File: src/rtl/uart_tx_sched_pkg.sv
// Shared definitions for the UART transmit scheduler: FSM states, UART
// register offsets and the bus-output decode used by the scheduler FSM.
package uart_tx_sched_pkg;

   typedef enum logic [2:0] {
      ST_CFG     = 3'd0,
      ST_IDLE    = 3'd1,
      ST_RD_CTRL = 3'd2,
      ST_CHK     = 3'd3,
      ST_WR_BUF  = 3'd4
   } state_e;

   localparam logic [7:0] REG_BAUD = 8'd0;
   localparam logic [7:0] REG_CTRL = 8'd1;
   localparam logic [7:0] REG_BUF  = 8'd2;

   localparam int TX_EMPTY_BIT = 1;

   typedef struct packed {
      logic [7:0] addr;
      logic [7:0] wdata;
      logic       w_en;
      logic       r_en;
   } bus_out_t;

   // Bus outputs are a pure function of the state being entered and the held
   // byte; register addresses wrap modulo 256 through the 8-bit sum.
   function automatic bus_out_t bus_decode(input state_e     st,
                                           input logic [7:0] base,
                                           input logic [7:0] baud,
                                           input logic [7:0] hold);
      bus_out_t o;
      o.addr  = base;
      o.wdata = 8'h00;
      o.w_en  = 1'b0;
      o.r_en  = 1'b0;
      case (st)
         ST_CFG: begin
            o.addr  = base + REG_BAUD;
            o.wdata = baud;
            o.w_en  = 1'b1;
         end
         ST_RD_CTRL: begin
            o.addr = base + REG_CTRL;
            o.r_en = 1'b1;
         end
         ST_WR_BUF: begin
            o.addr  = base + REG_BUF;
            o.wdata = hold;
            o.w_en  = 1'b1;
         end
         default: ;
      endcase
      return o;
   endfunction

endpackage

File: src/rtl/uart_tx_sched_if.sv
// Requester handshakes and UART register bus of the transmit scheduler.
// master = the scheduler, slave = requesters plus UART.
interface uart_tx_sched_if;

   logic       req0_valid;
   logic [7:0] req0_data;
   logic       req0_ready;
   logic       req1_valid;
   logic [7:0] req1_data;
   logic       req1_ready;

   logic [7:0] bus_addr;
   logic [7:0] bus_wdata;
   logic       bus_w_en;
   logic       bus_r_en;
   logic [7:0] bus_rdata;
   logic       busy;

   modport master (
      input  req0_valid, req0_data, req1_valid, req1_data, bus_rdata,
      output req0_ready, req1_ready, bus_addr, bus_wdata, bus_w_en, bus_r_en, busy
   );

   modport slave (
      output req0_valid, req0_data, req1_valid, req1_data, bus_rdata,
      input  req0_ready, req1_ready, bus_addr, bus_wdata, bus_w_en, bus_r_en, busy
   );

endinterface

File: src/rtl/uart_tx_sched_rr_arb2.sv
// Two-way round-robin arbiter: a lone valid wins, a tie goes to the
// requester that was not granted last. Grant is one-hot or zero.
module rr_arb2 (
   input  logic [1:0] valid,
   input  logic       last_grant,
   output logic [1:0] grant
);

   always_comb begin
      grant = 2'b00;
      case (valid)
         2'b01:   grant = 2'b01;
         2'b10:   grant = 2'b10;
         2'b11:   grant = last_grant ? 2'b01 : 2'b10;
         default: grant = 2'b00;
      endcase
   end

endmodule

File: src/rtl/uart_tx_sched.sv
// Arbitrates two byte requesters onto a memory-mapped UART: programs the
// baud divider once, then polls tx_empty and writes one byte at a time.
module uart_tx_sched
   import uart_tx_sched_pkg::*;
#(
   parameter logic [7:0] UART_ADDRESS = 8'h00,
   parameter logic [7:0] BAUD_DIV     = 8'd6
) (
   input logic             clk,
   input logic             rst,
   uart_tx_sched_if.master bus
);

   state_e     state_q, state_d;
   logic [7:0] hold_q, hold_d;
   logic       last_grant_q, last_grant_d;
   logic       cfg_sent_q, cfg_sent_d;
   logic       busy_q, busy_d;
   bus_out_t   bus_out_q, bus_out_d;

   logic [1:0] valid;
   logic [1:0] grant;
   logic [1:0] ready;
   logic       tx_empty;
   logic       unused_rdata;

   assign valid        = {bus.req1_valid, bus.req0_valid};
   assign tx_empty     = bus.bus_rdata[TX_EMPTY_BIT];
   assign unused_rdata = ^{bus.bus_rdata[7:2], bus.bus_rdata[0]};

   rr_arb2 u_arb (
      .valid      (valid),
      .last_grant (last_grant_q),
      .grant      (grant)
   );

   assign ready          = (state_q == ST_IDLE) ? grant : 2'b00;
   assign bus.req0_ready = ready[0];
   assign bus.req1_ready = ready[1];

   // CFG spends its first cycle after reset arming the registered baud write,
   // so the strobe stays low while reset is held and pulses once on release.
   always_comb begin
      state_d      = state_q;
      hold_d       = hold_q;
      last_grant_d = last_grant_q;
      cfg_sent_d   = cfg_sent_q;
      case (state_q)
         ST_CFG: begin
            if (!cfg_sent_q) begin
               cfg_sent_d = 1'b1;
            end else begin
               state_d = ST_IDLE;
            end
         end
         ST_IDLE: begin
            if (|grant) begin
               hold_d       = grant[1] ? bus.req1_data : bus.req0_data;
               last_grant_d = grant[1];
               state_d      = ST_RD_CTRL;
            end
         end
         ST_RD_CTRL: state_d = ST_CHK;
         ST_CHK:     state_d = tx_empty ? ST_WR_BUF : ST_RD_CTRL;
         ST_WR_BUF:  state_d = ST_IDLE;
         default:    state_d = ST_CFG;
      endcase
      bus_out_d = bus_decode(state_d, UART_ADDRESS, BAUD_DIV, hold_d);
      busy_d    = (state_d != ST_IDLE);
   end

   always_ff @(posedge clk or posedge rst) begin
      if (rst) begin
         state_q      <= ST_CFG;
         hold_q       <= 8'h00;
         last_grant_q <= 1'b1;
         cfg_sent_q   <= 1'b0;
         busy_q       <= 1'b1;
         bus_out_q    <= '0;
      end else begin
         state_q      <= state_d;
         hold_q       <= hold_d;
         last_grant_q <= last_grant_d;
         cfg_sent_q   <= cfg_sent_d;
         busy_q       <= busy_d;
         bus_out_q    <= bus_out_d;
      end
   end

   assign bus.bus_addr  = bus_out_q.addr;
   assign bus.bus_wdata = bus_out_q.wdata;
   assign bus.bus_w_en  = bus_out_q.w_en;
   assign bus.bus_r_en  = bus_out_q.r_en;
   assign bus.busy      = busy_q;

   a_strobe_excl: assert property (@(posedge clk) disable iff (rst)
      !(bus_out_q.w_en && bus_out_q.r_en));

   a_ready_idle: assert property (@(posedge clk) disable iff (rst)
      (state_q != ST_IDLE) |-> (ready == 2'b00));

endmodule

File: src/flat_wrapper.sv
// flat-port wrapper written by rule: the top's interface ports become plain ports
module uart_tx_sched_flat import uart_tx_sched_pkg::*;
#(
   parameter logic [7:0] UART_ADDRESS = 8'h00,
   parameter logic [7:0] BAUD_DIV     = 8'd6
)
  (clk, rst, bus_req0_valid, bus_req0_data, bus_req1_valid, bus_req1_data, bus_bus_rdata, bus_req0_ready, bus_req1_ready, bus_bus_addr, bus_bus_wdata, bus_bus_w_en, bus_bus_r_en, bus_busy);
  uart_tx_sched_if bus_i ();
  input logic clk;
  input logic rst;
  input wire logic [$bits(bus_i.req0_valid)-1:0] bus_req0_valid;
  input wire logic [$bits(bus_i.req0_data)-1:0] bus_req0_data;
  input wire logic [$bits(bus_i.req1_valid)-1:0] bus_req1_valid;
  input wire logic [$bits(bus_i.req1_data)-1:0] bus_req1_data;
  input wire logic [$bits(bus_i.bus_rdata)-1:0] bus_bus_rdata;
  output wire logic [$bits(bus_i.req0_ready)-1:0] bus_req0_ready;
  output wire logic [$bits(bus_i.req1_ready)-1:0] bus_req1_ready;
  output wire logic [$bits(bus_i.bus_addr)-1:0] bus_bus_addr;
  output wire logic [$bits(bus_i.bus_wdata)-1:0] bus_bus_wdata;
  output wire logic [$bits(bus_i.bus_w_en)-1:0] bus_bus_w_en;
  output wire logic [$bits(bus_i.bus_r_en)-1:0] bus_bus_r_en;
  output wire logic [$bits(bus_i.busy)-1:0] bus_busy;
  assign bus_i.req0_valid = bus_req0_valid;
  assign bus_i.req0_data = bus_req0_data;
  assign bus_i.req1_valid = bus_req1_valid;
  assign bus_i.req1_data = bus_req1_data;
  assign bus_i.bus_rdata = bus_bus_rdata;
  assign bus_req0_ready = bus_i.req0_ready;
  assign bus_req1_ready = bus_i.req1_ready;
  assign bus_bus_addr = bus_i.bus_addr;
  assign bus_bus_wdata = bus_i.bus_wdata;
  assign bus_bus_w_en = bus_i.bus_w_en;
  assign bus_bus_r_en = bus_i.bus_r_en;
  assign bus_busy = bus_i.busy;
  uart_tx_sched #(.UART_ADDRESS(UART_ADDRESS), .BAUD_DIV(BAUD_DIV)) u_core (.clk(clk), .rst(rst), .bus(bus_i));
endmodule
File: config.mk
export PLATFORM = asap7
export DESIGN_NAME = uart_tx_sched_flat
export DESIGN_NICKNAME = d
export VERILOG_FILES = /design/src/rtl/uart_tx_sched_pkg.sv /design/src/rtl/uart_tx_sched_if.sv /design/src/rtl/uart_tx_sched_rr_arb2.sv /design/src/rtl/uart_tx_sched.sv /design/src/flat_wrapper.sv
export SDC_FILE = /design/constraint.sdc
export NUM_CORES = 1
export LEC_CHECK = 0
export ABC_AREA = 1
export ABC_CLOCK_PERIOD_IN_PS = 250
export BUFFER_PORTS_ARGS = -buffer_cell BUFx4_ASAP7_75t_R
export CORE_ASPECT_RATIO = 1.5
export CORE_MARGIN = 2.5
export CORE_UTILIZATION = 51
export CORNER = TC
export DETAILED_ROUTE_END_ITERATION = 12
export GPL_TIMING_DRIVEN = 0
export PLACE_DENSITY_LB_ADDON = 0.12
export REMOVE_ABC_BUFFERS = 1
export SLEW_MARGIN = 20
export SYNTH_ARGS = -nofsm -noshare
export SYNTH_HDL_FRONTEND = slang
export SYNTH_HIERARCHICAL = 1
export SYNTH_MINIMUM_KEEP_SIZE = 0
export SYNTH_SLANG_ARGS = --single-unit
File: constraint.sdc
# times in ps, capacitances in fF
create_clock -name clk -period 250 [get_ports clk]
set_input_delay 50 -clock clk [delete_from_list [all_inputs] [get_ports clk]]
set_output_delay 50 -clock clk [all_outputs]
set_load 2 [all_outputs]
# --- After elaboration in Yosys (flattened, before gate mapping) ---
# Cells that the tools add are included.
totals:
  register_bits: 26
  output_inout_bits: 21
op_classes:
  eq_ne: 10
  n_mux: 13
  reduce_logical: 4
ops:
  columns: ["operator", "n"]
  rows:
  - ["2-to-1 mux 8 bit", 3]
  - ["case mux 9 bit (2 select lines)", 1]
  - ["case mux 3 bit (5 select lines)", 1]
  - ["== test 3 x 2 -> 1 bit (second input constant)", 3]
  - ["2-to-1 mux 3 bit", 3]
  - ["== test 3 bit (second input constant)", 2]
  - ["zero test 3 bit", 2]
  - ["case mux 2 bit (3 select lines)", 1]
  - ["== test 2 bit (second input constant)", 2]
  - ["2-to-1 mux 2 bit", 2]
  - ["case mux 2 bit (2 select lines)", 1]
  - ["== test 3 x 1 -> 1 bit (second input constant)", 1]
  - ["inequality test 3 x 1 -> 1 bit (second input constant)", 1]
  - ["== test 2 x 1 -> 1 bit (second input constant)", 1]
  - ["AND reduction 2 bit", 1]
  - ["OR reduction 2 bit", 1]
  - ["2-to-1 mux 1 bit", 1]

# --- Longest topological paths before layout ---
# Gate-level depths: netlist of run 1.
depth:
  depth_word: 7
  depth_mapped: 10
  ltp_nobuf: 9

# --- By module ---
# The synthesis of run 1 kept the hierarchy.
by_module_without_submodules:
  columns: ["mod", "n_inst", "cells_each", "area_each_um2"]
  rows:
  - ["uart_tx_sched", 1, 131, 18.444]
  - ["rr_arb2", 1, 5, 0.408]

# --- Least setup slack after synthesis of run 1 ---
# OpenSTA, ideal clock, no wires.
synth_timing:
  kind: "flip-flop to flip-flop"
  from: "reg u_core.last_grant_q"
  to: "reg u_core.bus_out_q (netlist bit u_core/bus.bus_wdata[0])"
  setup_ps: 18.5
  arrival_ps: 218.7
  required_ps: 231.5
  path_slack_ps: 12.8
  stages_incl_launch_ff: 9
  n_path_buf: 1
  path_cell_list: "DFFASRHQNx1 INVx1 AOI21x1 BUFx2 INVx1 AO21x1 INVx1 OAI21x1 AND2x4"
synth_rtl:
  columns: ["item", "line_no", "text"]
  rows:
  - ["start, declared", "uart_tx_sched.sv:16", "logic last_grant_q, last_grant_d;"]
  - ["start signal, assigned", "uart_tx_sched.sv:83", "last_grant_q <= last_grant_d;"]
  - ["end signal, assigned", "uart_tx_sched.sv:86", "bus_out_q <= bus_out_d;"]
  - ["end, declared", "uart_tx_sched.sv:19", "bus_out_t bus_out_q, bus_out_d;"]

# --- Final worst setup path of run 1 ---
layout_timing:
  from: "reg u_core.state_q[1]"
  to: "out bus_req1_ready"
layout_between:
  elab_chain_len: 2
layout_lines:
  columns: ["item", "line_no", "text"]
  rows:
  - ["start, declared", "uart_tx_sched.sv:14", "state_e state_q, state_d;"]
  - ["start signal, assigned", "uart_tx_sched.sv:81", "state_q <= state_d;"]
  - ["== test 3 x 1 -> 1 bit", "uart_tx_sched.sv:37", "assign ready = (state_q == ST_IDLE) ? grant : 2'b00;"]
  - ["2-to-1 mux 2 bit", "uart_tx_sched.sv:37", null]
  - ["end, declared", "flat_wrapper.sv:17", "output wire logic [$bits(bus_i.req1_ready)-1:0] bus_req1_ready;"]
# Every way passes these cells.

==> flow_metrics.env, run 1 <==
export IMPL_outcome="complete, but fails checks"
export IMPL_grt_max_degree=25
export IMPL_holdBufCountCts=0
export IMPL_netlist_area_um2=18.9
export IMPL_port_buffers=35
export IMPL_tightest_slew_ps=202
export IMPL_maxCapViolations=0
export IMPL_dr_wl_m4_um=53
export IMPL_required_ps=200
export IMPL_p_seq_frac=0.330
export IMPL_crit_chain="NAND2x2 > NOR2x2 > AND2x4 > BUFx6f"
export IMPL_fin_crit_ps=261
export IMPL_overflow=0
export IMPL_dp_hpwl_um=319
export IMPL_syn_to_final_growth_pct=36.4
export IMPL_cpPeakStageDelay_ps=78
export IMPL_gp_congestion=0.482
export IMPL_drt_m2_wl_um=123
export IMPL_whs_ps=36.7
export IMPL_crit_path_top_delay_cell="DFFASRHQNx1"
export IMPL_vdd_ir_drop_max_mv=8.39
export IMPL_cp_max_fo=3
export IMPL_dieArea_um2=124
export IMPL_core_area_um2=34.5
export IMPL_yosysWarnings=34
export IMPL_tns_ps=-20.9
export IMPL_pre_cts_slack_ps=-46.1
export IMPL_clock_skew_ps=4.38
export IMPL_h_tree_depth=1
export IMPL_power_switching_uw=215
export IMPL_pin_count=49
export IMPL_combPwrFrac=0.560
export IMPL_fin_crit_sh=1.04
export IMPL_drive_gt1_frac=0.410
export IMPL_rsz0062_at_grt="true"
export IMPL_n_antenna_cell=0
export IMPL_cts_made_buffers=3
export IMPL_drv_slew=0
export IMPL_p_leak_uw=0.0190
export IMPL_internal_power_uw=319
export IMPL_drc=0
export IMPL_p_per_area_nw_per_um2=20800
export IMPL_avgSynthCellArea_um2=0.139
export IMPL_final_core_util=0.746
export IMPL_cts_tree="done"
export IMPL_cts_root_buffer="BUFx2"
export IMPL_grt_pass1_wl_um=621
export IMPL_initial_utilization=0.546
export IMPL_clock_sinks=24
export IMPL_std_cell_rows=26
export IMPL_violations="setup timing"
export IMPL_wirelength_um=390
export IMPL_m3_length_um=193
export IMPL_grt_pass1_vias=1278
export IMPL_drtAntennaViolNets=0
export IMPL_synth_seq_area_share=0.483
export IMPL_syn_inst=136
export IMPL_vias=1221
export IMPL_clock_fmax_mhz=3830
export IMPL_drt_iter0_drc=30
export IMPL_setup_ws_ps=-11.2
export IMPL_slew_headroom=0.369
export IMPL_hold_viol_final=0
export IMPL_fp_dieH_um=12.4
export IMPL_hp_class="in2reg"
export IMPL_setup_violations=2
export IMPL_clk_pin_slew_worst_paths_ps=39
export IMPL_clock_latency_ps=49
export IMPL_fin_nets=229
export IMPL_sw_frac_of_total=0.403
export IMPL_r2r_cells=8
export IMPL_clock_path_buffers=2
export IMPL_wl_per_cell_um=1.55
export IMPL_die_w_um=9.96
export IMPL_crit_path_end_kind="primary output"
export IMPL_arrival_ps=211
export IMPL_path_class="reg2out"
export IMPL_viasPerCell=4.85
export IMPL_power_frac_clock=0.111
export IMPL_holdPathStages=3
export IMPL_post_synth_num_cell_types=21
export IMPL_grt_usage=0.0391
export IMPL_drtPass1Iterations=2
export IMPL_ys_ff_latch=24
export IMPL_start_kind="flop"
[kinds of logic (layout without fill, tap and decap cells)]
family / after synthesis / count (layout) / synth area share
AO/OA/AOI/OAI: 28 / 28 / 0.153
AND/OR/NAND/NOR: 41 / 42 / 0.226
buffers and inverters: 41 / 76 / 0.134
other: 2 / 30 / 0.00464
flip-flops: 24 / 24 / 0.483
[through the flow]
step	total power, uW	std cells	cell area (um^2)
floorplan	376	152	18.9
global placement	434	239	24.0
detailed placement	440	239	24.0
CTS	529	252	25.5
global route	555	252	25.7
finish	534	252	25.7
[critical path, delay by kind of cell (launching register included)]
family | cells | cell delay [ps]
simple gates | 3 | 67
flops | 1 | 78
buf+inv | 1 | 17
[synthesized netlist by cell type]
cell / number / area share
AND2x2: 12 / 0.056
AND2x4: 6 / 0.046
AND3x1: 1 / 0.0046
AO21x1: 13 / 0.060
AOI21x1: 4 / 0.025
BUFx12f: 1 / 0.014
BUFx2: 9 / 0.035
BUFx5: 1 / 0.0062
BUFx6f: 1 / 0.0077
DFFASRHQNx1: 24 / 0.48
INVx1: 24 / 0.056
INVx2: 5 / 0.015
NAND2x1: 3 / 0.014
NAND2x2: 2 / 0.015
NAND3x1: 2 / 0.017
NOR2x1: 11 / 0.051
NOR2x2: 1 / 0.0077
OAI21x1: 11 / 0.068
OR2x2: 3 / 0.014
TIEHIx1: 1 / 0.0023
TIELOx1: 1 / 0.0023
[area by class of cell]
cell class | instances | area, um^2
clock buffer | 4 | 0.394
fill | 188 | 8.78
inverter | 29 | 1.40
multi-input combinational | 70 | 7.58
sequential | 24 | 9.10
tap | 52 | 1.52
tie | 30 | 1.31
timing repair buffer | 43 | 4.42
[power by group through the flow]
stage	combinational, uW	clock (uW)	sequential, uW
floorplan	196	0	181
global placement	252	0	182
detailed placement	256	0	184
CTS	294	59.1	175
global route	315	62.2	178
finish	299	59.1	176
[worst paths after layout]
| kind | startpoint | endpoint | slack, ps |
|---|---|---|---|
| hold / removal | bus_bus_rdata[1] | u_core/state_q[1] | 37 |
| hold reg to reg | u_core/cfg_sent_q | u_core/cfg_sent_q | 53 |
| setup reg to reg | u_core/last_grant_q | u_core/bus.bus_wdata[0] | 4 |
| setup / recovery | u_core/state_q[1] | bus_req1_ready | -11 |
| min in group asynchronous | rst | u_core/hold_q[7] | 53 |
| max in group asynchronous | rst | u_core/last_grant_q | 116 |
[state kept, by name, indices dropped and copies added (netlist names)]
name,count
u_core/state_q,2
u_core/last_grant_q,1
u_core/bus.busy,1
u_core/bus.bus_addr,1
u_core/cfg_sent_q,1
u_core/hold_q,8
u_core/bus.bus_r_en,1
u_core/bus.bus_w_en,1
u_core/bus.bus_wdata,8
[placed cells by master (no fill, tap or decap)]
cell type,instances
AND2x2,10
AND2x4,8
AND3x4,1
AO21x1,13
AOI21x1,4
BUFx2,3
BUFx3,7
BUFx4,33
BUFx6f,3
BUFx8,1
DFFASRHQNx1,24
INVx1,21
INVx2,7
INVx3,1
NAND2x1,3
NAND2x2,3
NAND3x1,2
NOR2x1,10
NOR2x2,2
OAI21x1,11
OR2x2,3
TIEHIx1,24
TIELOx1,6
[repair_timing]
item	CTS	global route
pin swaps	4	9
setup endpoints to repair	23	10
setup buffers	8	0
resized for setup	9	5
cloned	1	0
[layer usage]
metal | global-route usage | part of all wire | up-vias
M6 | 0 | 0 | 0
M4 | 0.0304 | 0.14 | 16
M1 | - | - | 494
M2 | 0.0659 | 0.32 | 652
M5 | 0.0148 | 0.051 | 0
M3 | 0.0800 | 0.49 | 59
M7 | 0 | 0 | -
Note: power is estimated with default switching activity, not from simulation.
==> run 2, diff against run 1 <==
Settings changed: SETUP_SLACK_MARGIN from default to 10.0.
==> run 2 against run 1 <==
The flow still finishes with violations (setup timing). Global-route usage increased by 0.056 points. Critical path depth unchanged. Routed wire length increased by 3.6%. Non-clock buffer count increased by 6. Worst hold slack got worse by 0.22 ps. Worst setup slack got worse by 0.96 ps. Combinational power increased by 8.4%. First-iteration DRC count increased by 3.3%. Register-to-register slack about the same. Highest routed layer unchanged. Flip-flop and latch count unchanged. Fmax decreased by 0.37%.
==> flow_metrics.env, run 2 (synthesis gave the netlist of run 1 again) <==
export IMPL_outcome="complete, but fails checks"
export IMPL_violations="setup timing"
export IMPL_drtAntennaViolNets=0
export IMPL_initial_utilization=0.546
export IMPL_n_antenna_cell=0
export IMPL_regArea_um2=9.10
export IMPL_drive_gt1_frac=0.442
export IMPL_vias=1259
export IMPL_grt_max_degree=25
export IMPL_holdPathStages=3
export IMPL_std_cell_rows=26
export IMPL_wl_per_cell_um=1.57
export IMPL_clock_latency_ps=49
export IMPL_holdBufCountCts=0
export IMPL_vdd_ir_drop_max_mv=7.67
export IMPL_die_w_um=9.96
export IMPL_required_ps=200
export IMPL_layout_commonest_cell="BUFx4"
export IMPL_cts_made_buffers=3
export IMPL_slew_headroom=0.370
export IMPL_setup_violations=2
export IMPL_grt_usage=0.0396
export IMPL_h_tree_depth=1
export IMPL_clock_path_buffers=2
export IMPL_p_per_area_nw_per_um2=21100
export IMPL_cts_tree="done"
export IMPL_final_cells=258
export IMPL_hold_viol_final=0
export IMPL_maxCapViolations=0
export IMPL_start_kind="flop"
export IMPL_wirelength_um=404
export IMPL_clock_sinks=24
export IMPL_grt_pass1_vias=1295
export IMPL_core_area_um2=34.5
export IMPL_clock_skew_ps=4.49
export IMPL_drc=0
export IMPL_fin_crit_sh=1.05
export IMPL_viasPerCell=4.88
export IMPL_tns_ps=-22.7
export IMPL_setup_ws_ps=-12.2
export IMPL_r2r_cells=8
export IMPL_rsz0062_at_grt="true"
export IMPL_final_cell_mix="BUFx4 (32), DFFASRHQNx1 (24), TIEHIx1 (24)"
export IMPL_fill_cells=174
export IMPL_arrival_ps=212
export IMPL_crit_path_end_kind="primary output"
export IMPL_pin_count=49
export IMPL_dieArea_um2=124
export IMPL_drtPass1Iterations=2
export IMPL_dp_hpwl_um=319
export IMPL_path_class="reg2out"
export IMPL_clk_pin_slew_worst_paths_ps=39
export IMPL_gp_congestion=0.482
export IMPL_cp_max_fo=3
export IMPL_dp_cells=239
export IMPL_clock_fmax_mhz=3810
export IMPL_cts_root_buffer="BUFx2"
export IMPL_drt_iter0_drc=31
export IMPL_final_cell_area_um2=26.6
export IMPL_p_leak_uw=0.0203
export IMPL_fp_dieH_um=12.4
export IMPL_grt_pass1_wl_um=631
export IMPL_tightest_slew_ps=202
export IMPL_overflow=0
export IMPL_multi_input_area_um2=7.83
export IMPL_drv_slew=0
export IMPL_hp_class="in2reg"
export IMPL_port_buffers=35
export IMPL_syn_to_final_growth_pct=41.1
export IMPL_placed_area_um2=24.0
export IMPL_fin_nets=235
export IMPL_fin_crit_ps=262
export IMPL_pre_cts_slack_ps=-46.1
-- run 2: repair_timing --
action	in CTS	in global routing
setup buffers	12	2
gates cloned	1	0
pin swaps	9	15
gates resized for setup	11	8
setup endpoints to repair	25	11
-- run 2: worst paths after layout --
path	slack (ps)	start	end
min in group asynchronous	53	rst	u_core/cfg_sent_q
min reg2reg	53	u_core/cfg_sent_q	u_core/cfg_sent_q
max reg2reg	4	u_core/last_grant_q	u_core/bus.bus_wdata[0]
max in group asynchronous	115	rst	u_core/bus.busy
min	36	bus_bus_rdata[1]	u_core/state_q[1]
max	-12	u_core/state_q[1]	bus_req1_ready
-- run 2: power by group --
group          switching (uW)  internal (uW)  leakage (uW)  total (uW)
clock network            33.4           25.8      0.000443        59.2
logic                     174            151        0.0160         324
registers                19.3            157       0.00393         176
total                     226            333        0.0203         560
-- run 2: worst max-delay path, cell delays in order (launching register included) --
cell and delay, ps:
DFFASRHQNx1 78, NAND2x2 26, NOR2x2 17, AND2x4 24, BUFx6f 17
-- run 2: cell type report --
type,count,share of cell area
flip-flops and latches,24,0.342
multi-input cells,70,0.294
repair buffers,49,0.190
well taps,52,0.0570
inverters,29,0.0526
tie cells,30,0.0493
clock buffers,4,0.0148
-- run 2: per-stage QoR --
step,utilization,total power [uW],hold slack (ps)
2_1_floorplan,-,376,53.8
4_1_cts,0.754,539,36.4
6_report,0.771,560,36.4
5_1_grt,0.771,581,34.5
3_5_place_dp,0.695,440,56.3
3_3_place_gp,0.695,434,55.5
-- run 2: routing by layer --
layer	vias up	wire [um]	GRT usage
M1	505	-	-
M2	672	125	0.0673
M3	63	202	0.0812
M4	19	54	0.0304
M5	0	23	0.0148
M6	0	0	0
M7	-	0	0
==> run 3, diff against run 2 <==
Settings changed: SYNTH_HIERARCHICAL 1 to default, SYNTH_MINIMUM_KEEP_SIZE 0 to default.
==> run 3 against run 2 <==
The run still ends with setup timing unresolved. First-iteration DRC count up 150%. Core utilization grew 1.4 points. Via count grew 6.2%. Worst setup slack lost 5.1 ps. Routed wire length is 5.7% higher. Synthesized cell count down 0.74%. Clock skew rose by 1.7 ps.
==> flow_metrics.env, run 3 <==
export IMPL_drtPass1Iterations=3
export IMPL_hold_viol_final=0
export IMPL_dp_cells=240
export IMPL_vdd_ir_drop_max_mv=10.5
export IMPL_yosys_area_top_type="DFFASRHQNx1"
export IMPL_fin_nets=237
export IMPL_r2r_start="u_core.state_q[0]"
export IMPL_holdBufCountCts=0
export IMPL_wirelength_um=427
export IMPL_cp_max_fo=2
export IMPL_setup_ws_ps=-17.2
export IMPL_die_w_um=9.95
export IMPL_overflow=0
export IMPL_clk_pin_slew_worst_paths_ps=42
export IMPL_synth_ff_type="DFFASRHQNx1"
export IMPL_drv_slew=0
export IMPL_initial_utilization=0.544
export IMPL_m4_usage=0.0274
export IMPL_dp_hpwl_um=329
export IMPL_r2r_setup_slack_ps=-2
export IMPL_clock_sinks=24
export IMPL_layout_commonest_cell="BUFx4"
export IMPL_cpPeakStageDelay_ps=79
export IMPL_maxCapViolations=0
export IMPL_syn_to_final_growth_pct=44.4
export IMPL_m3_usage=0.0927
export IMPL_setup_violations=6
export IMPL_synth_area_leaders="DFFASRHQNx1 (48%), NAND2x1 (13%), AO21x1 (6.5%), AOI21x1 (5.6%), INVx1 (4.4%)"
export IMPL_syn_inst=135
export IMPL_m2_usage=0.0688
export IMPL_clock_fmax_mhz=3740
export IMPL_drtAntennaViolNets=0
export IMPL_fill_cells=188
export IMPL_fp_dieH_um=12.4
export IMPL_clock_latency_ps=50
export IMPL_regArea_um2=9.10
export IMPL_grt_pass1_wl_um=672
export IMPL_tightest_slew_ps=203
export IMPL_pin_count=49
export IMPL_wl_per_cell_um=1.64
export IMPL_rr_endpoint="u_core.bus.bus_r_en"
export IMPL_vias=1337
export IMPL_netlist_area_um2=18.8
export IMPL_std_cell_rows=26
export IMPL_drive_gt1_frac=0.375
export IMPL_grt_max_degree=25
export IMPL_fin_crit_sh=1.07
export IMPL_grt_usage=0.0429
export IMPL_slew_headroom=0.365
export IMPL_hold_end="u_core.state_q[1]"
export IMPL_ys_ff_latch=24
export IMPL_start_kind="flop"
export IMPL_post_synth_num_cell_types=20
export IMPL_synth_common_cells="NAND2x1 (27), DFFASRHQNx1 (24), INVx1 (19)"
export IMPL_fin_crit_ps=267
export IMPL_hp_class="in2reg"
export IMPL_crit_path_end_kind="primary output"
export IMPL_avgSynthCellArea_um2=0.139
export IMPL_final_core_util=0.785
export IMPL_port_buffers=35
export IMPL_p_per_area_nw_per_um2=22100
export IMPL_holdCritStartpoint="bus_bus_rdata[1]"
export IMPL_final_cell_mix="BUFx4 (32), NAND2x1 (25), DFFASRHQNx1 (24), TIEHIx1 (24), INVx1 (17)"
export IMPL_path_class="reg2out"
export IMPL_yosysWarnings=1
export IMPL_required_ps=200
export IMPL_grt_pass1_vias=1385
export IMPL_core_area_um2=34.5
export IMPL_cts_made_buffers=3
export IMPL_rsz0062_at_grt="true"
export IMPL_synthDominantCellAreaShare=0.485
export IMPL_p_total_uw=599
export IMPL_violations="setup timing"
export IMPL_drc=0
export IMPL_arrival_ps=217
export IMPL_h_tree_depth=1
export IMPL_whs_ps=35.0
export IMPL_crit_path_top_delay_cell="DFFASRHQNx1"
export IMPL_synth_seq_area_share=0.485
export IMPL_drt_iter0_drc=76
export IMPL_multi_input_area_um2=8.06
export IMPL_tns_ps=-40.5
export IMPL_outcome="complete, but fails checks"
export IMPL_cts_root_buffer="BUFx2"
export IMPL_viasPerCell=5.14
export IMPL_crit_chain="NAND2x2 > NOR2x2 > OA211x2 > BUFx6f"
export IMPL_grt_busiest_layer="M3"
export IMPL_synth_most_common_cell="NAND2x1"
export IMPL_final_cells=260
export IMPL_n_antenna_cell=0
export IMPL_clock_path_buffers=2
export IMPL_dieArea_um2=124
export IMPL_holdPathStages=3
export IMPL_p_leak_uw=0.0203
export IMPL_clock_skew_ps=6.22
export IMPL_r2r_cells=9
export IMPL_cts_tree="done"
export IMPL_gp_congestion=0.493
export IMPL_async_reset_ff_frac=1.00
-- run 3: critical path, delay by kind of cell (launching register included) --
kind | cells | cell delay [ps]
DFF | 1 | 79
AOI/OAI and AO/OA | 1 | 37
and+or+nand+nor | 2 | 32
buffers and inverters | 1 | 19
-- run 3: worst max path at each step --
stage	start	endpoint	slack (ps)	cells after the start
global placement	u_core.state_q[2]	u_core.bus.bus_wdata[1]	-21	7
finish	u_core.state_q[2]	bus_req0_ready	-17	4
global route	u_core.state_q[1]	bus_req0_ready	-24	4
detailed placement	u_core.state_q[2]	u_core.bus.bus_wdata[2]	-27	7
floorplan	u_core.state_q[2]	u_core.bus.bus_wdata[1]	-2	7
CTS	u_core.state_q[2]	bus_req0_ready	-19	4
-- run 3: cell type report --
type | count | area share
Sequential cell | 24 | 0.336
Multi-Input combinational cell | 76 | 0.298
Timing Repair Buffer | 51 | 0.203
Tap cell | 52 | 0.0560
Tie cell | 30 | 0.0484
Inverter | 23 | 0.0441
Clock buffer | 4 | 0.0145
-- run 3: layer usage --
metal / routed length, um / part of all wire
M2: 118 / 0.28
M3: 224 / 0.52
M4: 54 / 0.13
M5: 29 / 0.068
M6: 0 / 0
M7: 0 / 0
-- run 3: cell families after synthesis --
group / share of synthesized area
other: 0.00466
AO/OA/AOI/OAI: 0.158
AND/OR/NAND/NOR: 0.249
buffers and inverters: 0.103
flip-flops: 0.485
-- run 3: timing repair --
| item | CTS | global route |
|---|---|---|
| setup buffers | 13 | 3 |
| gates cloned | 0 | 1 |
| resized for setup | 19 | 10 |
| endpoints found under the setup margin | 20 | 19 |
| pin swaps | 12 | 8 |
-- run 3: metrics by stage --
stage          setup WS [ps]  cell area [um^2]
2_1_floorplan          -1.86              19.1
3_3_place_gp           -21.3              24.2
3_5_place_dp           -26.6              24.2
4_1_cts                -19.4              26.5
5_1_grt                -24.4              27.1
6_report               -17.2              27.1
-- run 3: power by group --
part / switching (uW) / total [uW] / internal (uW) / leakage, uW
registers: 17.3 / 176 / 158 / 0.00393
clock network: 33.3 / 59.1 / 25.8 / 0.000443
logic: 186 / 364 / 178 / 0.0159
